### src/rtl/lv1_lv2_bus_pkg.sv
// Shared L1/L2 bus definitions: bus operation codes, the per-core bus master
// state type and the packed command word buffered by each master.
package lv1_lv2_bus_pkg;

  // Widths of the buffered command fields. Masters with narrower buses
  // zero-extend into these fields and truncate on the way out.
  localparam int unsigned BUS_ADDR_W = 32;
  localparam int unsigned BUS_DATA_W = 32;

  typedef enum logic [1:0] {
    BUS_RD  = 2'd0,
    BUS_RDX = 2'd1,
    BUS_INV = 2'd2,
    BUS_WB  = 2'd3
  } bus_op_t;

  typedef enum logic [1:0] {
    IDLE,
    REQ,
    XFER,
    RELEASE
  } lv1_bus_state_t;

  typedef struct packed {
    bus_op_t                 op;
    logic [BUS_ADDR_W-1:0]   addr;
    logic [BUS_DATA_W-1:0]   wdata;
  } bus_cmd_t;

endpackage

### src/rtl/lv1_bus_master_if.sv
// Signal bundle between one L1 cache controller, its bus master and the
// L1/L2 bus / arbiter.
//   command side : cmd_valid/cmd_ready handshake, cmd_op, cmd_addr, cmd_wdata
//   response side: rsp_valid pulse, rsp_data, rsp_shared
//   arbiter      : bus_lv1_lv2_req_proc (out), bus_lv1_lv2_gnt_proc (in)
//   shared bus   : bus_drive_en, bus_op_out, bus_addr_out, bus_data_out,
//                  bus_done, bus_rdata, bus_shared
//   errors       : err_gnt_timeout, err_gnt_lost (sticky)
// modport master = the bus master's view, modport slave = its environment.
interface lv1_bus_master_if
  import lv1_lv2_bus_pkg::*;
#(
  parameter int unsigned ADDR_W = 32,
  parameter int unsigned DATA_W = 32
);

  logic              cmd_valid;
  logic              cmd_ready;
  bus_op_t           cmd_op;
  logic [ADDR_W-1:0] cmd_addr;
  logic [DATA_W-1:0] cmd_wdata;
  logic              rsp_valid;
  logic [DATA_W-1:0] rsp_data;
  logic              rsp_shared;
  logic              bus_lv1_lv2_req_proc;
  logic              bus_lv1_lv2_gnt_proc;
  logic              bus_drive_en;
  bus_op_t           bus_op_out;
  logic [ADDR_W-1:0] bus_addr_out;
  logic [DATA_W-1:0] bus_data_out;
  logic              bus_done;
  logic [DATA_W-1:0] bus_rdata;
  logic              bus_shared;
  logic              err_gnt_timeout;
  logic              err_gnt_lost;

  modport master (
    input  cmd_valid, cmd_op, cmd_addr, cmd_wdata,
           bus_lv1_lv2_gnt_proc, bus_done, bus_rdata, bus_shared,
    output cmd_ready, rsp_valid, rsp_data, rsp_shared,
           bus_lv1_lv2_req_proc, bus_drive_en, bus_op_out, bus_addr_out,
           bus_data_out, err_gnt_timeout, err_gnt_lost
  );

  modport slave (
    output cmd_valid, cmd_op, cmd_addr, cmd_wdata,
           bus_lv1_lv2_gnt_proc, bus_done, bus_rdata, bus_shared,
    input  cmd_ready, rsp_valid, rsp_data, rsp_shared,
           bus_lv1_lv2_req_proc, bus_drive_en, bus_op_out, bus_addr_out,
           bus_data_out, err_gnt_timeout, err_gnt_lost
  );

endinterface

### src/rtl/lv1_bus_cmd_fifo.sv
// Synchronous FIFO of bus command words.
//   clk, rst     : clock, synchronous active-high reset (empties the FIFO)
//   push, wdata  : write a command (ignored when full)
//   pop          : drop the head entry (ignored when empty)
//   head         : current head entry, valid while !empty
//   full, empty  : occupancy flags
module lv1_bus_cmd_fifo
  import lv1_lv2_bus_pkg::*;
#(
  parameter int unsigned DEPTH = 2
) (
  input  logic     clk,
  input  logic     rst,
  input  logic     push,
  input  logic     pop,
  input  bus_cmd_t wdata,
  output bus_cmd_t head,
  output logic     full,
  output logic     empty
);

  localparam int unsigned PTR_W = $clog2(DEPTH);

  bus_cmd_t         mem [DEPTH];
  // One extra wrap bit distinguishes full from empty.
  logic [PTR_W:0]   wr_ptr;
  logic [PTR_W:0]   rd_ptr;

  always_ff @(posedge clk) begin
    if (push && !full) begin
      mem[wr_ptr[PTR_W-1:0]] <= wdata;
    end
  end

  always_ff @(posedge clk) begin
    if (rst) begin
      wr_ptr <= '0;
      rd_ptr <= '0;
    end else begin
      if (push && !full) begin
        wr_ptr <= wr_ptr + 1'b1;
      end
      if (pop && !empty) begin
        rd_ptr <= rd_ptr + 1'b1;
      end
    end
  end

  assign head  = mem[rd_ptr[PTR_W-1:0]];
  assign empty = (wr_ptr == rd_ptr);
  assign full  = (wr_ptr[PTR_W] != rd_ptr[PTR_W]) &&
                 (wr_ptr[PTR_W-1:0] == rd_ptr[PTR_W-1:0]);

endmodule

### src/rtl/lv1_bus_master.sv
// Per-core L1 bus master. Buffers commands from the L1 controller, requests
// the L1/L2 bus from the arbiter, drives the head command while granted,
// returns the response and then drops the request for MIN_GAP cycles so the
// arbiter can re-arbitrate.
//   clk, rst : clock, synchronous active-high reset
//   bus      : lv1_bus_master_if.master (command, response, arbiter, bus,
//              error signals)
module lv1_bus_master
  import lv1_lv2_bus_pkg::*;
#(
  parameter int unsigned ADDR_W      = 32,
  parameter int unsigned DATA_W      = 32,
  parameter int unsigned FIFO_DEPTH  = 2,
  parameter int unsigned GNT_TIMEOUT = 64,
  parameter int unsigned MIN_GAP     = 1
) (
  input  logic                clk,
  input  logic                rst,
  lv1_bus_master_if.master    bus
);

  localparam int unsigned TO_W  = $clog2(GNT_TIMEOUT + 1);
  localparam int unsigned GAP_W = $clog2(MIN_GAP + 1);

  lv1_bus_state_t    state;
  lv1_bus_state_t    state_next;
  logic [TO_W-1:0]   to_cnt;
  logic [GAP_W-1:0]  gap_cnt;

  bus_cmd_t          cmd_in;
  bus_cmd_t          head;
  logic              fifo_full;
  logic              fifo_empty;
  logic              push;
  logic              done_xfer;
  logic              lost_xfer;
  logic              gap_done;
  logic              to_hit;
  logic              req;
  logic              drive;

  logic              rsp_valid_q;
  logic [DATA_W-1:0] rsp_data_q;
  logic              rsp_shared_q;
  logic              err_to_q;
  logic              err_lost_q;

  assign cmd_in = '{op:    bus.cmd_op,
                    addr:  BUS_ADDR_W'(bus.cmd_addr),
                    wdata: BUS_DATA_W'(bus.cmd_wdata)};
  assign push   = bus.cmd_valid && !fifo_full;

  lv1_bus_cmd_fifo #(
    .DEPTH (FIFO_DEPTH)
  ) u_fifo (
    .clk   (clk),
    .rst   (rst),
    .push  (push),
    .pop   (done_xfer),
    .wdata (cmd_in),
    .head  (head),
    .full  (fifo_full),
    .empty (fifo_empty)
  );

  // done wins over a simultaneous grant drop: the transaction completed.
  assign done_xfer = (state == XFER) && bus.bus_done;
  assign lost_xfer = (state == XFER) && !bus.bus_done && !bus.bus_lv1_lv2_gnt_proc;
  assign gap_done  = (gap_cnt == GAP_W'(MIN_GAP - 1));
  assign to_hit    = (state == REQ) && !bus.bus_lv1_lv2_gnt_proc &&
                     (to_cnt == TO_W'(GNT_TIMEOUT - 1));

  always_comb begin
    state_next = state;
    req        = 1'b0;
    drive      = 1'b0;
    unique case (state)
      IDLE: begin
        if (!fifo_empty) state_next = REQ;
      end
      REQ: begin
        req = 1'b1;
        if (bus.bus_lv1_lv2_gnt_proc) state_next = XFER;
      end
      XFER: begin
        req   = 1'b1;
        drive = 1'b1;
        if (bus.bus_done || !bus.bus_lv1_lv2_gnt_proc) state_next = RELEASE;
      end
      RELEASE: begin
        // fifo_empty already reflects the pop done on entry.
        if (gap_done) state_next = fifo_empty ? IDLE : REQ;
      end
      default: state_next = IDLE;
    endcase
  end

  always_ff @(posedge clk) begin
    if (rst) begin
      state        <= IDLE;
      to_cnt       <= '0;
      gap_cnt      <= '0;
      rsp_valid_q  <= 1'b0;
      rsp_data_q   <= '0;
      rsp_shared_q <= 1'b0;
      err_to_q     <= 1'b0;
      err_lost_q   <= 1'b0;
    end else begin
      state       <= state_next;
      rsp_valid_q <= done_xfer;
      if (done_xfer) begin
        rsp_data_q   <= bus.bus_rdata;
        rsp_shared_q <= bus.bus_shared;
      end
      if (to_hit)    err_to_q   <= 1'b1;
      if (lost_xfer) err_lost_q <= 1'b1;

      // Counts edges spent waiting in REQ; saturates so the flag stays set
      // and the request is never withdrawn.
      if ((state == REQ) && (state_next == REQ)) begin
        if (to_cnt != TO_W'(GNT_TIMEOUT)) to_cnt <= to_cnt + 1'b1;
      end else begin
        to_cnt <= '0;
      end

      if ((state == RELEASE) && !gap_done) begin
        gap_cnt <= gap_cnt + 1'b1;
      end else begin
        gap_cnt <= '0;
      end
    end
  end

  assign bus.cmd_ready            = !fifo_full;
  assign bus.rsp_valid            = rsp_valid_q;
  assign bus.rsp_data             = rsp_data_q;
  assign bus.rsp_shared           = rsp_shared_q;
  assign bus.bus_lv1_lv2_req_proc = req;
  assign bus.bus_drive_en         = drive;
  assign bus.bus_op_out           = drive ? head.op : BUS_RD;
  assign bus.bus_addr_out         = drive ? head.addr[ADDR_W-1:0] : '0;
  assign bus.bus_data_out         = drive ? head.wdata[DATA_W-1:0] : '0;
  assign bus.err_gnt_timeout      = err_to_q;
  assign bus.err_gnt_lost         = err_lost_q;

endmodule
### src/flat_wrapper.sv
// flat-port wrapper written by rule: the top's interface ports become plain ports
module lv1_bus_master_flat import lv1_lv2_bus_pkg::*;
#(
  parameter int unsigned ADDR_W      = 32,
  parameter int unsigned DATA_W      = 32,
  parameter int unsigned FIFO_DEPTH  = 2,
  parameter int unsigned GNT_TIMEOUT = 64,
  parameter int unsigned MIN_GAP     = 1
)
  (clk, rst, bus_cmd_valid, bus_cmd_op, bus_cmd_addr, bus_cmd_wdata, bus_bus_lv1_lv2_gnt_proc, bus_bus_done, bus_bus_rdata, bus_bus_shared, bus_cmd_ready, bus_rsp_valid, bus_rsp_data, bus_rsp_shared, bus_bus_lv1_lv2_req_proc, bus_bus_drive_en, bus_bus_op_out, bus_bus_addr_out, bus_bus_data_out, bus_err_gnt_timeout, bus_err_gnt_lost);
  lv1_bus_master_if #(.ADDR_W(ADDR_W), .DATA_W(DATA_W)) bus_i ();
  input  logic clk;
  input  logic rst;
  input wire logic [$bits(bus_i.cmd_valid)-1:0] bus_cmd_valid;
  input wire logic [$bits(bus_i.cmd_op)-1:0] bus_cmd_op;
  input wire logic [$bits(bus_i.cmd_addr)-1:0] bus_cmd_addr;
  input wire logic [$bits(bus_i.cmd_wdata)-1:0] bus_cmd_wdata;
  input wire logic [$bits(bus_i.bus_lv1_lv2_gnt_proc)-1:0] bus_bus_lv1_lv2_gnt_proc;
  input wire logic [$bits(bus_i.bus_done)-1:0] bus_bus_done;
  input wire logic [$bits(bus_i.bus_rdata)-1:0] bus_bus_rdata;
  input wire logic [$bits(bus_i.bus_shared)-1:0] bus_bus_shared;
  output wire logic [$bits(bus_i.cmd_ready)-1:0] bus_cmd_ready;
  output wire logic [$bits(bus_i.rsp_valid)-1:0] bus_rsp_valid;
  output wire logic [$bits(bus_i.rsp_data)-1:0] bus_rsp_data;
  output wire logic [$bits(bus_i.rsp_shared)-1:0] bus_rsp_shared;
  output wire logic [$bits(bus_i.bus_lv1_lv2_req_proc)-1:0] bus_bus_lv1_lv2_req_proc;
  output wire logic [$bits(bus_i.bus_drive_en)-1:0] bus_bus_drive_en;
  output wire logic [$bits(bus_i.bus_op_out)-1:0] bus_bus_op_out;
  output wire logic [$bits(bus_i.bus_addr_out)-1:0] bus_bus_addr_out;
  output wire logic [$bits(bus_i.bus_data_out)-1:0] bus_bus_data_out;
  output wire logic [$bits(bus_i.err_gnt_timeout)-1:0] bus_err_gnt_timeout;
  output wire logic [$bits(bus_i.err_gnt_lost)-1:0] bus_err_gnt_lost;
  assign bus_i.cmd_valid = bus_cmd_valid;
  assign bus_i.cmd_op = bus_cmd_op;
  assign bus_i.cmd_addr = bus_cmd_addr;
  assign bus_i.cmd_wdata = bus_cmd_wdata;
  assign bus_i.bus_lv1_lv2_gnt_proc = bus_bus_lv1_lv2_gnt_proc;
  assign bus_i.bus_done = bus_bus_done;
  assign bus_i.bus_rdata = bus_bus_rdata;
  assign bus_i.bus_shared = bus_bus_shared;
  assign bus_cmd_ready = bus_i.cmd_ready;
  assign bus_rsp_valid = bus_i.rsp_valid;
  assign bus_rsp_data = bus_i.rsp_data;
  assign bus_rsp_shared = bus_i.rsp_shared;
  assign bus_bus_lv1_lv2_req_proc = bus_i.bus_lv1_lv2_req_proc;
  assign bus_bus_drive_en = bus_i.bus_drive_en;
  assign bus_bus_op_out = bus_i.bus_op_out;
  assign bus_bus_addr_out = bus_i.bus_addr_out;
  assign bus_bus_data_out = bus_i.bus_data_out;
  assign bus_err_gnt_timeout = bus_i.err_gnt_timeout;
  assign bus_err_gnt_lost = bus_i.err_gnt_lost;
  lv1_bus_master #(.ADDR_W(ADDR_W), .DATA_W(DATA_W), .FIFO_DEPTH(FIFO_DEPTH), .GNT_TIMEOUT(GNT_TIMEOUT), .MIN_GAP(MIN_GAP)) u_core (.clk(clk), .rst(rst), .bus(bus_i));
endmodule
### config.mk
export PLATFORM = ihp-sg13g2
export DESIGN_NAME = lv1_bus_master_flat
export DESIGN_NICKNAME = d
export VERILOG_FILES = /design/src/rtl/lv1_lv2_bus_pkg.sv /design/src/rtl/lv1_bus_master_if.sv /design/src/rtl/lv1_bus_cmd_fifo.sv /design/src/rtl/lv1_bus_master.sv /design/src/flat_wrapper.sv
export SDC_FILE = /design/constraint.sdc
export NUM_CORES = 1
export LEC_CHECK = 0
export ABC_AREA = 0
export BUFFER_PORTS_ARGS = -buffer_cell sg13g2_buf_1
export CAP_MARGIN = 30
export CORE_ASPECT_RATIO = 0.8
export CORE_MARGIN = 20
export CORE_UTILIZATION = 35
export DETAILED_ROUTE_END_ITERATION = 6
export RECOVER_POWER = 100
export SYNTH_ARGS = -nofsm -noshare
export SYNTH_HDL_FRONTEND = slang
export SYNTH_SLANG_ARGS = --single-unit
### constraint.sdc
create_clock -name clk -period 1 [get_ports clk]
set_input_delay 0 -clock clk [delete_from_list [all_inputs] [get_ports clk]]
set_output_delay 0 -clock clk [all_outputs]
set_load 0.005 [all_outputs]
### ihp-sg13g2_excerpts/config.mk
# Some lines of ihp-sg13g2/config.mk
# A value set with ?= is a default, which the design's own settings replace.
export DONT_USE_CELLS += \
sg13g2_lgcp_1 \
sg13g2_sighold \
sg13g2_slgcp_1 \
sg13g2_dfrbp_2
export MIN_ROUTING_LAYER    ?= Metal2
export MAX_ROUTING_LAYER    ?= Metal5
### ihp-sg13g2_excerpts/tech.lef
# Some lines of ihp-sg13g2/lef/sg13g2_tech.lef
LAYER Metal1
  TYPE ROUTING ;
  DIRECTION HORIZONTAL ;
  PITCH 0.42 ;
  WIDTH 0.16 ;
END Metal1
LAYER Metal2
  TYPE ROUTING ;
  DIRECTION VERTICAL ;
  PITCH 0.48 ;
  WIDTH 0.20 ;
END Metal2
LAYER Metal3
  TYPE ROUTING ;
  DIRECTION HORIZONTAL ;
  PITCH 0.42 ;
  WIDTH 0.20 ;
END Metal3
LAYER Metal4
  TYPE ROUTING ;
  DIRECTION VERTICAL ;
  PITCH 0.48 ;
  WIDTH 0.20 ;
END Metal4
LAYER Metal5
  TYPE ROUTING ;
  DIRECTION HORIZONTAL ;
  PITCH 0.42 ;
  WIDTH 0.20 ;
END Metal5
# Some lines of ihp-sg13g2/lef/sg13g2_stdcell.lef
SITE CoreSite
  CLASS CORE ;
  SIZE 0.48 BY 3.78 ;
END CoreSite
### ihp-sg13g2_excerpts/setRC.tcl
# Some lines of ihp-sg13g2/setRC.tcl
# Resistance in kohm and capacitance in pF, per um of wire. Final timing uses extracted values instead.
set_layer_rc -layer Metal2 -resistance 2.53519E-03 -capacitance 1.69121E-04
set_layer_rc -layer Metal3 -resistance 1.54329E-03 -capacitance 1.82832E-04
set_layer_rc -layer Metal4 -resistance 6.31424E-04 -capacitance 1.66454E-04
set_layer_rc -layer Metal5 -resistance 6.84051E-04 -capacitance 8.57431E-05
set_wire_rc -signal -resistance 2.07259E-03 -capacitance 1.73072E-04
set_wire_rc -clock -resistance 2.48603E-03 -capacitance 1.44812E-04
### ihp-sg13g2_excerpts/cells.lib
/* Parts of the Liberty data used for synthesis and timing (excerpt, values as in the source).
   Cells: for some kinds of gate, the type with the most instances after synthesis of run 1. Some
   cells of the worst setup path after synthesis of run 1 are included. Some of that path's arcs
   have their delay table, with only the index points near the path's slews and loads. Of an arc's
   conditions, only those that set its delay on the path are kept. The other tables are samples, cut
   to their first index points. Other cells, attributes and tables are omitted. */
/* ihp-sg13g2/lib/sg13g2_stdcell_typ_1p20V_25C.lib */
library (sg13g2_stdcell_typ_1p20V_25C) {
  delay_model : table_lookup;
  capacitive_load_unit (1,pf);
  leakage_power_unit : "1pW";
  time_unit : "1ns";
  voltage_unit : "1V";
  nom_temperature : 25;
  nom_voltage : 1.2;
  operating_conditions (sg13g2_stdcell_typ_1p20V_25C) {
    process : 1;
    temperature : 25;
    voltage : 1.2;
  }
  lu_table_template (TIMING_DELAY_7x7ds1) {
    variable_1 : input_net_transition;
    variable_2 : total_output_net_capacitance;
  }
  power_lut_template (passive_POWER_7x1ds1) {
    variable_1 : input_transition_time;
  }
  cell (sg13g2_buf_4) {
    area : 14.5152;
    pin (X) {
      direction : "output";
      function : "A";
      max_capacitance : 1.2;
      timing () {
        related_pin : "A";
        timing_sense : positive_unate;
        timing_type : combinational;
        cell_rise (TIMING_DELAY_7x7ds1) {
          index_1 ("0.0186, 0.0966");
          index_2 ("0.001, 0.0936, 0.156");
          values ( \
            "0.0708627, 0.146472, 0.190494", \
            "0.112562, 0.189354, 0.233147" \
          );
        }
      }
    }
    pin (A) {
      direction : "input";
      capacitance : 0.00370215;
    }
  }
  cell (sg13g2_dfrbpq_1) {
    area : 48.9888;
    cell_leakage_power : 510.516;
    pin (Q) {
      direction : "output";
      function : "IQ";
      max_capacitance : 0.3;
      timing () {
        related_pin : "CLK";
        timing_sense : non_unate;
        timing_type : rising_edge;
        cell_fall (TIMING_DELAY_7x7ds1) {
          index_1 ("0.0186, 0.0966, 0.174");
          index_2 ("0.001, 0.0234, 0.039");
          values ( \
            "0.154285, 0.209118, 0.243731", \
            "0.191894, 0.246853, 0.281603", \
            "0.217177, 0.272107, 0.306819" \
          );
        }
      }
    }
    pin (CLK) {
      direction : "input";
      capacitance : 0.00276968;
      internal_power () {
        rise_power (passive_POWER_7x1ds1) {
          index_1 ("0.0186, 0.0966, 0.174");
          values ( \
            "0.0110468, 0.0106605, 0.0106869" \
          );
        }
      }
    }
    pin (D) {
      direction : "input";
      capacitance : 0.00141962;
    }
    pin (RESET_B) {
      direction : "input";
      capacitance : 0.00508666;
    }
    ff (IQ,IQN) {
      clear : "RESET_B'";
      clocked_on : "CLK";
      next_state : "D";
    }
  }
  cell (sg13g2_mux2_1) {
    area : 18.144;
    cell_leakage_power : 246.339;
    pin (X) {
      direction : "output";
      function : "(!S*A0)+(S*A1)";
      max_capacitance : 0.3;
      timing () {
        related_pin : "S";
        timing_sense : negative_unate;
        timing_type : combinational;
        when : "(A0 * !A1)";
        cell_fall (TIMING_DELAY_7x7ds1) {
          index_1 ("0.0186, 0.0966");
          index_2 ("0.001, 0.0234, 0.039");
          values ( \
            "0.138607, 0.204684, 0.240811", \
            "0.171992, 0.237997, 0.274246" \
          );
        }
      }
    }
    pin (A0) {
      direction : "input";
      capacitance : 0.00278055;
    }
    pin (A1) {
      direction : "input";
      capacitance : 0.00288461;
    }
    pin (S) {
      direction : "input";
      capacitance : 0.00505031;
    }
  }
  cell (sg13g2_nand2_1) {
    area : 7.2576;
    cell_leakage_power : 81.2456;
    pin (Y) {
      direction : "output";
      function : "!(A*B)";
      max_capacitance : 0.3;
    }
    pin (A) {
      direction : "input";
      capacitance : 0.00288593;
    }
    pin (B) {
      direction : "input";
      capacitance : 0.00297812;
    }
  }
  cell (sg13g2_o21ai_1) {
    area : 9.072;
    pin (Y) {
      direction : "output";
      function : "!((A1+A2)*B1)";
      max_capacitance : 0.3;
      timing () {
        related_pin : "A2";
        timing_sense : negative_unate;
        timing_type : combinational;
        cell_rise (TIMING_DELAY_7x7ds1) {
          index_1 ("0.0186, 0.0966");
          index_2 ("0.001, 0.0234");
          values ( \
            "0.0584838, 0.216364", \
            "0.0878974, 0.251992" \
          );
        }
      }
    }
    pin (A1) {
      direction : "input";
      capacitance : 0.00337155;
    }
    pin (A2) {
      direction : "input";
      capacitance : 0.0033406;
    }
    pin (B1) {
      direction : "input";
      capacitance : 0.00320963;
    }
  }
  cell (sg13g2_xnor2_1) {
    area : 14.5152;
    pin (Y) {
      direction : "output";
      function : "!(A^B)";
      max_capacitance : 0.3;
      timing () {
        related_pin : "A";
        timing_sense : positive_unate;
        timing_type : combinational;
        when : "B";
        cell_fall (TIMING_DELAY_7x7ds1) {
          index_1 ("0.0186, 0.0966, 0.174");
          index_2 ("0.001, 0.0234, 0.039");
          values ( \
            "0.071193, 0.16795, 0.232227", \
            "0.106734, 0.203694, 0.26812", \
            "0.130174, 0.227612, 0.291968" \
          );
        }
      }
    }
    pin (A) {
      direction : "input";
      capacitance : 0.00562179;
    }
    pin (B) {
      direction : "input";
      capacitance : 0.00508831;
    }
  }
}
After elaboration in Yosys (flattened, before gate mapping)
Memory sizes are Yosys's and may differ from the RTL's. A register that Yosys moved wholly into a read port is not among the register bits. Index checks and enable logic that the tools add are counted.

Memories: 1. Register bits: 50. Bits in writable memories: 132. Logic and storage cells: 61. Input bits: 104.

Mux-type cells: 15. Eq/ne operators: 9. Reductions and logical operators: 20. Bitwise operators: 2. Add/subtract/negate cells: 4.

Memories: u_core.u_fifo.mem (words 2, bits a word 66, read ports 1, clocked after memory_dff 1, write ports 1, line lv1_bus_cmd_fifo.sv:24) `bus_cmd_t mem [DEPTH];`.

Operators by type and width (number): $mux 32 (2); $logic_and 1x1->1 (11); $mux 2 (5); $pmux 2 s4 (1); $add 7x1->7 const B (1); $eq 7x6->1 const B (1); $mux 1 (7); $ne 7x7->1 const B (1); $reduce_or 2->1 (3); $add 2x1->2 const B (2); $eq 2x1->1 const B (2); $eq 2x2->1 const B (2); $logic_not 1->1 (4); $eq 2x2->1 (1); $logic_not 2->1 (1); $not 1->1 (2); $add 1x1->1 const B (1); $eq 1x1->1 (1); $logic_or 1x1->1 (1); $ne 1x1->1 (1).

Logic depth before layout (Yosys ltp)
Gate-level depths: netlist of run 1.

Word-level depth: 8. Depth in mapped cells: 9. Gate-level depth less buffers: 5.

Hierarchy
From an unflattened synthesis of run 1, not the netlist that was laid out.

Cells, all modules: 678. Area total of the unflattened synthesis: 15632.9 µm².

Modules (own cells, without submodules): lv1_bus_cmd_fifo (instances 1, area an instance 11144.0 µm², cells each 391); lv1_bus_master (instances 1, area an instance 4488.8 µm², cells each 287).

Worst setup path after synthesis of run 1
OpenSTA, ideal clock, no wires.

Path kind: reg-to-reg. Start point: register u_core.u_fifo.wr_ptr[1]. End point: memory u_core.u_fifo.mem[0][17] (netlist name). Data arrival time: 0.868 ns. Buffers on the path: 3. Library setup time: 0.122 ns. Clock period less this slack: 0.989 ns. Required time: 0.878 ns. Slack: 0.011 ns. Cell stages (with the launch flop): 7. Cells stage by stage: dfrbpq_1 -> xnor2_1 -> o21ai_1 -> buf_4 -> buf_16 -> buf_8 -> mux2_1.

Word-level cells in the longest chain between the ends: 7.

RTL lines: start: declaration (line lv1_bus_cmd_fifo.sv:26) `logic [PTR_W:0] wr_ptr;`; start signal: assignment (line lv1_bus_cmd_fifo.sv:41) `wr_ptr <= wr_ptr + 1'b1;`; $ne 1x1->1 (*) (line lv1_bus_cmd_fifo.sv:51) `assign full = (wr_ptr[PTR_W] != rd_ptr[PTR_W]) &&`; $logic_and 1x1->1 (*) (line lv1_bus_cmd_fifo.sv:51); $logic_not 1->1 (*) (line lv1_bus_cmd_fifo.sv:30, lv1_bus_master.sv:51); $logic_and 1x1->1 (line lv1_bus_master.sv:51) `assign push = bus.cmd_valid && !fifo_full;`; $logic_and 1x1->1 (*) (line lv1_bus_cmd_fifo.sv:30) `if (push && !full) begin`; $mux 1 (*) (line lv1_bus_cmd_fifo.sv:30); $mux 1 (not written as such) (*) (line lv1_bus_cmd_fifo.sv:31) `mem[wr_ptr[PTR_W-1:0]] <= wdata;`; end: declaration (line lv1_bus_cmd_fifo.sv:24).

Every way passes the cells marked *; elsewhere a longest branch is shown, timed or not.

The excerpt's cells in the synthesized netlist of run 1
Cells by type: dfrbpq_1 (number 183, area 8965.0 µm²); nand2_1 (number 139, area 1008.8 µm²); mux2_1 (number 133, area 2413.2 µm²); buf_4 (number 6, area 87.1 µm²); xnor2_1 (number 5, area 72.6 µm²); o21ai_1 (number 2, area 18.1 µm²); types not in the excerpt (23) (number 276, area 2728.8 µm²); total (number 744, area 15293.5 µm²).

Slew, load and delay along the worst setup path after synthesis of run 1
OpenSTA, ideal clock, no wires.

Path kind: reg-to-reg. Launch clock arrival: 0.0000 ns.

Arc by arc: dfrbpq_1 (timing arc CLK -> Q, edges rise -> fall, slew at the input 0.0000 ns, load 0.0191 pF, arc delay 0.1895 ns, arrival at the output 0.1895 ns); xnor2_1 (timing arc A -> Y, edges fall -> fall, slew at the input 0.0663 ns, load 0.0091 pF, arc delay 0.1280 ns, arrival at the output 0.3175 ns); o21ai_1 (timing arc A2 -> Y, edges fall -> rise, slew at the input 0.0772 ns, load 0.0039 pF, arc delay 0.1013 ns, arrival at the output 0.4188 ns); buf_4 (timing arc A -> X, edges rise -> rise, slew at the input 0.0826 ns, load 0.0348 pF, arc delay 0.1330 ns, arrival at the output 0.5518 ns); buf_16 (timing arc A -> X, edges rise -> rise, slew at the input 0.0531 ns, load 0.0654 pF, arc delay 0.0855 ns, arrival at the output 0.6373 ns); buf_8 (timing arc A -> X, edges rise -> rise, slew at the input 0.0316 ns, load 0.0510 pF, arc delay 0.0818 ns, arrival at the output 0.7191 ns); mux2_1 (timing arc S -> X, edges rise -> fall, slew at the input 0.0390 ns, load 0.0014 pF, arc delay 0.1486 ns, arrival at the output 0.8677 ns).

Data arrival time: 0.8677 ns. Required time: 0.8783 ns. Slack: 0.0106 ns.

==> results.md, run 1 <==
- Leading cell types in the layout, fill and taps excluded: buf_1 (194), tiehi (183), dfrbpq_1 (180)
- CTS Buffer Depth: 3
- Metal4 WL: 160 um
- Area growth syn-to-layout: 56.3%
- Highest clock rate: 885 MHz
- Vias per cell: 4.87
- Clock skew: 5.58 ps
- Mapped Avg Cell Area: 20.6 um^2
- H-tree depth: 5
- Placement Setup Slack: -130 ps
- WS Path Type: reg2out
- Final-stage net count: 1,472
- IO Pins: 209
- CP max stage cell: dfrbpq_2
- TAP cells: 0
- Die outline area: 62,100 um^2
- VDD IR max: 51.7 mV
- Critical path endpoint category: output pin
- Final setup violating endpoints: 146
- Initial antenna violation count: 0
- DRT Metal2 WL: 19,000 um
- TritonCTS buffer count: 49
- First DRT Iteration DRCs: 230
- Final hold vios: 0
- Post-layout util: 56.5%
- Clock latency on the worst-skew pair: 370 ps
- Simple-gate share of the synthesized area: 12.9%
- DRT Pass-1 Iters: 4
- Crit path top cell by count: buf_16
- Seq cells post-synth: 183
- Clock-pin slew of the registers on the worst-case setup and hold paths: 30 ps
- Worst R2R Setup Slack: -40 ps
- Largest family of logic cells by synthesized area: multiplexers
- First-pass GRT wire length: 51,600 um
- Unrepaired setup endpoints after global routing: yes
- Core Region: 42,300 um^2
- Pins over their fanout limit: 1
- Placement Cell Area: 18,600 um^2
- Fin worst setup slack: -130 ps
- Global route total overflow: 0
- Worst hold path class: in2reg
- Port Buffers: 208
- CP Buf/Inv Count: 4
- Post-synthesis compound-gate area fraction: 6.60%
- FP Rows: 48
- DR vias: 6,700
- Failing checks: max-fanout violations, negative setup slack
- DR DRC count: 0
- Commonest non-fill, non-tap cell in the layout: buf_1
- Final wirelength: 34,400 um
- Total global routing track utilization: 7.14%
- Largest net degree at the start of global routing: 17
- Crit path cell chain: buf_16 -> buf_16 -> buf_16 -> nand2b_2 -> a21oi_2 -> buf_2
- CP peak stage delay: 210 ps
- Synth cell types: 29
- CTS tree: done
- CP Launch Type: flop
- TritonCTS Sinks: 183
- Final period utilization: 113%
- Share of post-route cells with drive strength above 1: 18.9%
- CP delay by family, top: buffers and inverters
- Avg WL per Cell: 25.0 um
- Mux cell area share after synthesis: 15.8%
- Synth warn: 1
- Pleak: 1390 nW
- Cells after synthesis: 744
- DP Wirelength: 24,400 um
- CP max FO: 8
- Post-route cell area: 23,900 um^2
- Tmin final: 1130 ps
- GP Congestion: 0.582
- Vias in the first global route: 7,257
- Max_slew headroom: 92.8%
- Xor/xnor share of the synthesized area: 0.949%
- WP data required: 1000 ps
- Max_cap viols: 0
- Outcome: finished, violations left
- FILL cells: 2,116
- Metal3 WL: 15,200 um
- Synthesized cell area: 15,300 um^2
- Antenna Cells: 0
- Power per cell area: 910 nW/um^2
- Starting density of the core: 36.1%
- Final Max Tran Viols: 0
- Sequential-to-total area share from yosys stat: 58.6%
- WP data arrival: 1130 ps
- Worst-Margin Slew: 181 ps
- Die Ht: 227 um
- Die X: 274 um
- Antenna viol nets, final: 0
- Top Metal Used: Metal5
- Root Buffer: buf_8
==> cell usage after synthesis <==
| master | count | area [um^2] |
|---|---|---|
| a21oi_2 | 1 | 14.5 |
| buf_1 | 22 | 160 |
| mux2_1 | 133 | 2410 |
| a22oi_1 | 1 | 10.8 |
| tielo | 1 | 7.26 |
| buf_8 | 16 | 377 |
| nor2b_1 | 3 | 27.2 |
| nor2_1 | 17 | 123 |
| nor3_1 | 7 | 63.5 |
| nand2_2 | 1 | 10.9 |
| tiehi | 1 | 7.26 |
| or2_1 | 1 | 9.07 |
| a21oi_1 | 105 | 953 |
| xnor2_1 | 5 | 72.6 |
| buf_4 | 6 | 87.1 |
| buf_2 | 9 | 81.6 |
| and4_1 | 1 | 14.5 |
| nand2b_1 | 71 | 644 |
| nand4_1 | 1 | 10.9 |
| buf_16 | 1 | 45.4 |
| nand2_1 | 139 | 1010 |
| and2_1 | 3 | 27.2 |
| nor4_1 | 1 | 10.9 |
| nand3_1 | 2 | 18.1 |
| xor2_1 | 5 | 72.6 |
| dfrbpq_1 | 183 | 8960 |
| inv_1 | 5 | 27.2 |
| a21o_1 | 1 | 12.7 |
| o21ai_1 | 2 | 18.1 |
==> cells by family after synthesis <==
family / after synthesis
xor gates and xnor gates: 10
muxes: 133
other: 2
AOI/OAI and AO/OA: 110
DFF: 183
buffers and inverters: 59
and+or+nand+nor: 247
==> final timing paths <==
path	start	end	depth (start not counted)
setup / recovery	flop	bus_bus_data_out[22]	6
hold / removal	bus_bus_rdata[18]	u_core.bus.rsp_data[18]	4
setup reg to reg	u_core.u_fifo.rd_ptr[1]	u_core.u_fifo.mem[0][56]	6
hold reg to reg	u_core.to_cnt[0]	u_core.to_cnt[0]	1
==> flip-flops by register name, indices dropped and copies added, names as in the netlist, named ones only <==
name,count
u_core.bus.err_gnt_timeout,1
u_core.u_fifo.rd_ptr,2
u_core.bus.rsp_valid,1
u_core.bus.err_gnt_lost,1
u_core.u_fifo.wr_ptr,2
u_core.state,2
u_core.bus.rsp_data,32
u_core.to_cnt,7
u_core.bus.rsp_shared,1
u_core.gap_cnt,1
u_core.u_fifo.mem,132
==> worst register-to-register path, stage delays in order (launching register included) <==
cell and delay, ps:
dfrbpq_1 190, xnor2_1 110, o21ai_1 110, buf_4 150, buf_16 100, buf_16 80
mux2_1 160
==> area by class of cell <==
cell class / instances / area, um^2 / area share (%)
sequential: 183 / 8970 / 37.5
timing repair buffer: 445 / 6170 / 25.8
multi-input combinational: 500 / 5840 / 24.4
clock buffer: 49 / 1500 / 6.29
tie: 184 / 1340 / 5.59
clock inverter: 9 / 49.0 / 0.205
inverter: 5 / 27.2 / 0.114
==> layer usage <==
layer	GRT usage (%)	vias to the layer above
Metal1	-	3723
Metal2	17.5	2928
Metal3	11.7	47
Metal4	0	2
Metal5	0	-
==> stage by stage <==
step | hold slack, ps | setup TNS, ps | cells | power [W]
after global routing | 148 | -21550 | 1375 | 0.0225
after global placement | 165 | -6700 | 1180 | 0.0138
after floorplan | 106 | 0 | 926 | 0.0132
after detailed placement | 168 | -7630 | 1180 | 0.0139
after CTS | 144 | -12050 | 1354 | 0.0216
final | 174 | -6460 | 1375 | 0.0217
==> report_power, final <==
part           switching (W)  total (W)  internal [W]
Sequential          0.000440     0.0119        0.0114
Clock                0.00235    0.00712       0.00477
Combinational       0.000993    0.00275       0.00176
==> timing repair <==
action,CTS,global route
cloned,0,0
hold buffers,103,0
pin swaps,18,16
setup buffers,13,25
gates resized for setup,188,78
endpoints found under the setup margin,192,220
hold endpoints to repair,172,0
Note: power is estimated with default switching activity, not from simulation.
==> inputs of run 2 (changes only) <==
--- a/config.mk
+++ b/config.mk
@@ -13,6 +13,7 @@
 export CORE_UTILIZATION = 35
 export DETAILED_ROUTE_END_ITERATION = 6
 export RECOVER_POWER = 100
+export SKIP_LAST_GASP = 1
 export SYNTH_ARGS = -nofsm -noshare
 export SYNTH_HDL_FRONTEND = slang
 export SYNTH_SLANG_ARGS = --single-unit
==> results.md, run 2 (synthesis results as in run 1) <==
- DP Cell Count: 1,180
- CP delay by family, top: buffers and inverters
- Pins over their fanout limit: 1
- CTS tree: done
- Initial antenna violation count: 0
- Final period utilization: 113%
- Placement Cell Area: 18,600 um^2
- GP Congestion: 0.582
- Clock latency on the worst-skew pair: 370 ps
- Vias in the first global route: 7,260
- Antenna viol nets, final: 0
- Reg area: 8970 um^2
- FP Rows: 48
- Final Max Tran Viols: 0
- Placement Setup Slack: -130 ps
- Multi-input gate area: 5840 um^2
- VDD IR max: 51.7 mV
- Root Buffer: buf_8
- Hold Crit Start: bus_bus_rdata[18]
- Share of post-route cells with drive strength above 1: 18.9%
- Hold depth: 4
- Antenna Cells: 0
- CP max stage cell: dfrbpq_1
- Reg-to-Reg Start: u_core.u_fifo.rd_ptr[1]
- CTS Buffer Depth: 3
- Power per cell area: 910 nW/um^2
- Critical path endpoint category: output pin
- Total global routing track utilization: 7.12%
- Final-stage net count: 1,471
- Starting density of the core: 36.1%
- First-pass GRT wire length: 51,500 um
- Highest clock rate: 889 MHz
- WP data required: 1000 ps
- Unrepaired setup endpoints after global routing: yes
- Fin worst setup slack: -125 ps
- Non-filler cells, final: 1,374
- Port Buffers: 208
- First DRT Iteration DRCs: 235
- Final setup violating endpoints: 139
- Final wirelength: 34,100 um
- Die Ht: 227 um
- IO Pins: 209
- Worst-Margin Slew: 180 ps
- Failing checks: max-fanout violations, negative setup slack
- Die X: 274 um
- Tmin final: 1130 ps
- TritonCTS Sinks: 183
- Global route total overflow: 0
- Avg WL per Cell: 24.8 um
- Number of flip-flops in the largest register: 132
- Post-route cell area: 23,900 um^2
- Die outline area: 62,100 um^2
- H-tree depth: 5
- Vias per cell: 4.84
- Core Region: 42,300 um^2
- Crit path cell chain: nand2b_1 -> buf_4 -> buf_8 -> buf_16 -> buf_8 -> a21oi_2 -> buf_2
- CP Buf/Inv Count: 5
- CP max FO: 8
- Setup TNS: -6650 ps
- Max_cap viols: 0
- DR vias: 6,645
- CP Launch Type: flop
- Worst Reg-to-Reg Cells: 6
- FILL cells: 2,112
- Commonest non-fill, non-tap cell in the layout: buf_1
- DR DRC count: 0
- TritonCTS buffer count: 49
- Clock skew: 6.52 ps
- Critical path startpoint: u_core.state[0]
- Worst hold path class: in2reg
- Pleak: 1390 nW
- Area growth syn-to-layout: 56.2%
- Final hold vios: 0
- TAP cells: 0
- WS Path Type: reg2out
- Max_slew headroom: 92.8%
- CP peak stage delay: 170 ps
- DP Wirelength: 24,400 um
- Largest net degree at the start of global routing: 17
- DRT Pass-1 Iters: 4
- Outcome: finished, violations left
- Clock-pin slew of the registers on the worst-case setup and hold paths: 30 ps
- WP data arrival: 1130 ps
- Post-layout util: 56.4%
- Leading cell types in the layout, fill and taps excluded: buf_1 (193), tiehi (183), dfrbpq_1 (180)
- Crit. path cell count: 7
- Crit path top cell by count: buf_8
## run 2: worst reg2reg max path, stage by stage, from the launching register on
cell and delay (ps):
dfrbpq_1 190, xnor2_1 110, o21ai_1 110, buf_4 160, buf_16 110, buf_16 80
mux2_1 160
## run 2: power breakdown
| part | internal (W) | total [W] | switching [W] |
|---|---|---|---|
| logic | 0.00175 | 0.00274 | 0.000985 |
| clock network | 0.00477 | 0.00711 | 0.00234 |
| registers | 0.0114 | 0.0119 | 0.000437 |
## run 2: routing by layer
metal	GRT usage, %	wire length (um)	up-vias
Metal2	17.4	18800	2894
Metal3	11.7	15100	40
Metal5	0	0	-
Metal1	-	-	3711
Metal4	0	190	0
## run 2: stage by stage
stage,power [W],hold slack [ps]
2_1_floorplan,0.0132,106
3_3_place_gp,0.0138,165
3_5_place_dp,0.0139,168
4_1_cts,0.0216,144
5_1_grt,0.0225,148
6_report,0.0217,174
## run 2: worst paths after layout
| path | end | slack [ps] |
|---|---|---|
| max | bus_bus_addr_out[18] | -130 |
| min | u_core.bus.rsp_data[18] | 170 |
| max reg2reg | u_core.u_fifo.mem[0][56] | -40 |
| min reg2reg | u_core.to_cnt[0] | 290 |
## run 2: timing repair
item,4_1_cts,5_1_grt
pin swaps,18,12
endpoints found under the hold margin,172,0
setup buffers,13,22
setup endpoints to repair,192,220
resized for setup,179,82
hold buffers,103,0
## run 2: layout make-up
class | count | area share (%)
inverters | 5 | 0.114
flip-flops and latches | 183 | 37.6
tie cells | 184 | 5.59
clock inverters | 9 | 0.205
repair buffers | 444 | 25.8
multi-input cells | 500 | 24.4
clock buffers | 49 | 6.30
==> inputs of run 3 (changes only) <==
==> constraint.sdc (replaced) <==
create_clock -name clk -period 1.4 [get_ports clk]
set_input_delay 0 -clock clk [delete_from_list [all_inputs] [get_ports clk]]
set_output_delay 0 -clock clk [all_outputs]
set_load 0.005 [all_outputs]
==> results.md, run 3 (synthesis results as in run 1) <==
- Outcome: finished, violations left
- Failing checks: max-fanout violations
- Leading cell types in the layout, fill and taps excluded: buf_1 (265), tiehi (183), dfrbpq_1 (181)
- Placement Cell Area: 18,100 um^2
- First DRT Iteration DRCs: 218
- Worst hold slack: 169 ps
- Worst-Margin Slew: 227 ps
- IO Pins: 209
- WP data arrival: 1300 ps
- Total global routing track utilization: 6.94%
- Gr busiest metal: Metal2
- Share of post-route cells with drive strength above 1: 6.04%
- Post-route cell area: 21,400 um^2
- WP data required: 1400 ps
- DR DRC count: 0
- Core Region: 42,300 um^2
- TritonCTS buffer count: 49
- GP Congestion: 0.584
- Final period utilization: 93.2%
- Max_cap viols: 0
- Worst hold path class: in2reg
- TritonCTS Sinks: 183
- Die X: 274 um
- Vias in the first global route: 7,376
- WS Path Type: reg2out
- Tmin final: 1300 ps
- Clock skew: 4.98 ps
- Initial antenna violation count: 0
- Grt Metal4 use: 0.161%
- First-pass GRT wire length: 50,100 um
- Crit path cell chain: nand2b_2 -> buf_4 -> buf_2 -> buf_2 -> a21oi_1 -> buf_1
- Power per cell area: 704 nW/um^2
- Port Buffers: 208
- Final-stage net count: 1,421
- Die outline area: 62,100 um^2
- FP Rows: 48
- Commonest non-fill, non-tap cell in the layout: buf_1
- Antenna Cells: 0
- Clock latency on the worst-skew pair: 370 ps
- Antenna viol nets, final: 0
- Final setup violating endpoints: 0
- Final hold vios: 0
- CTS Buffer Depth: 3
- Highest clock rate: 767 MHz
- Die Ht: 227 um
- Critical path endpoint category: output pin
- Routing usage on Metal2: 16.4%
- Crit path top cell by count: buf_2
- FILL cells: 2,346
- Max_slew headroom: 90.9%
- CP peak stage delay: 210 ps
- Unrepaired setup endpoints after global routing: yes
- Area growth syn-to-layout: 39.7%
- CP max stage cell: dfrbpq_1
- TAP cells: 0
- Pins over their fanout limit: 1
- DRT Pass-1 Iters: 4
- Vias per cell: 4.94
- Clock-pin slew of the registers on the worst-case setup and hold paths: 30 ps
- CP max FO: 8
- DR vias: 6,547
- Starting density of the core: 36.1%
- DP Wirelength: 24,400 um
- Global route total overflow: 0
- Avg WL per Cell: 24.4 um
- Number of flip-flops in the largest register: 132
- Metal3 Track Usage GR: 11.7%
- Final wirelength: 32,400 um
- VDD IR max: 8.29 mV
- Final Max Tran Viols: 0
- Largest net degree at the start of global routing: 17
- Pleak: 1460 nW
- Root Buffer: buf_8
- H-tree depth: 5
- CP Launch Type: flop
- CTS tree: done
-- run 3: cell types whose count changed in the layout (fill, tap and decap cells not counted) --
| cell | change |
|---|---|
| buf_1 | +72 |
| buf_2 | -58 |
| a21oi_1 | +49 |
| a21oi_2 | -49 |
| buf_8 | -34 |
| buf_16 | -32 |
| nand2_1 | +6 |
| nand2_2 | -6 |
| buf_4 | +2 |
| dfrbpq_1 | +1 |
| dfrbpq_2 | -1 |
| nor2_1 | +1 |
| nor2_2 | -1 |
-- run 3: worst paths after layout --
kind | slack, ps | to | depth (start not counted) | start
worst max-delay path | 100 | bus_bus_data_out[17] | 6 | u_core.state[0]
worst min-delay path | 170 | u_core.bus.rsp_data[16] | 4 | bus_bus_rdata[16]
worst max register to register | 140 | u_core.u_fifo.mem[1][64] | 5 | u_core.u_fifo.wr_ptr[0]
worst min register to register | 290 | u_core.bus.err_gnt_lost | 2 | u_core.bus.err_gnt_lost
-- run 3: power breakdown --
part	internal, W	switching [W]
combinational	0.000897	0.000583
sequential	0.00817	0.000299
clock	0.00341	0.00168
total	0.0125	0.00256
-- run 3: area by class of cell --
cell class	instances	area, um^2	area share (%)
flip-flops and latches	183	8970	42.0
multi-input cells	500	5540	26.0
repair buffers	394	3930	18.4
clock buffers	49	1500	7.04
tie cells	184	1340	6.25
clock inverters	9	49.0	0.229
inverters	5	27.2	0.127
-- run 3: repair_timing --
action                     4_1_cts  5_1_grt
setup buffers                    2        0
gates resized for setup          8        6
hold buffers                   103        0
setup endpoints to repair       43       43
hold endpoints to repair       170        0
-- run 3: layer usage --
metal | routed length [um] | vias up | share of wire [%]
Metal1 | - | 3598 | -
Metal4 | 382 | 0 | 1.2
Metal5 | 0 | - | 0
Metal2 | 17200 | 2907 | 53
Metal3 | 14800 | 42 | 46
-- run 3: per-stage QoR --
step           util (%)  power [W]  instances  TNS, ps  worst slack [ps]
2_1_floorplan         -    0.00941        926        0               411
3_3_place_gp       42.7    0.00977       1161        0               210
3_5_place_dp       42.7    0.00982       1161        0               150
4_1_cts            50.4     0.0152       1324        0              1.22
5_1_grt            50.5     0.0156       1324    -39.9             -27.1
6_report           50.5     0.0150       1324        0              95.7
-- run 3: critical path: cells and delay by family, from the launching register on --
kind | cells | cell delay, ps
and+or+nand+nor | 1 | 140
buffers and inverters | 4 | 480
DFF | 1 | 210
AOI/OAI and AO/OA | 1 | 110
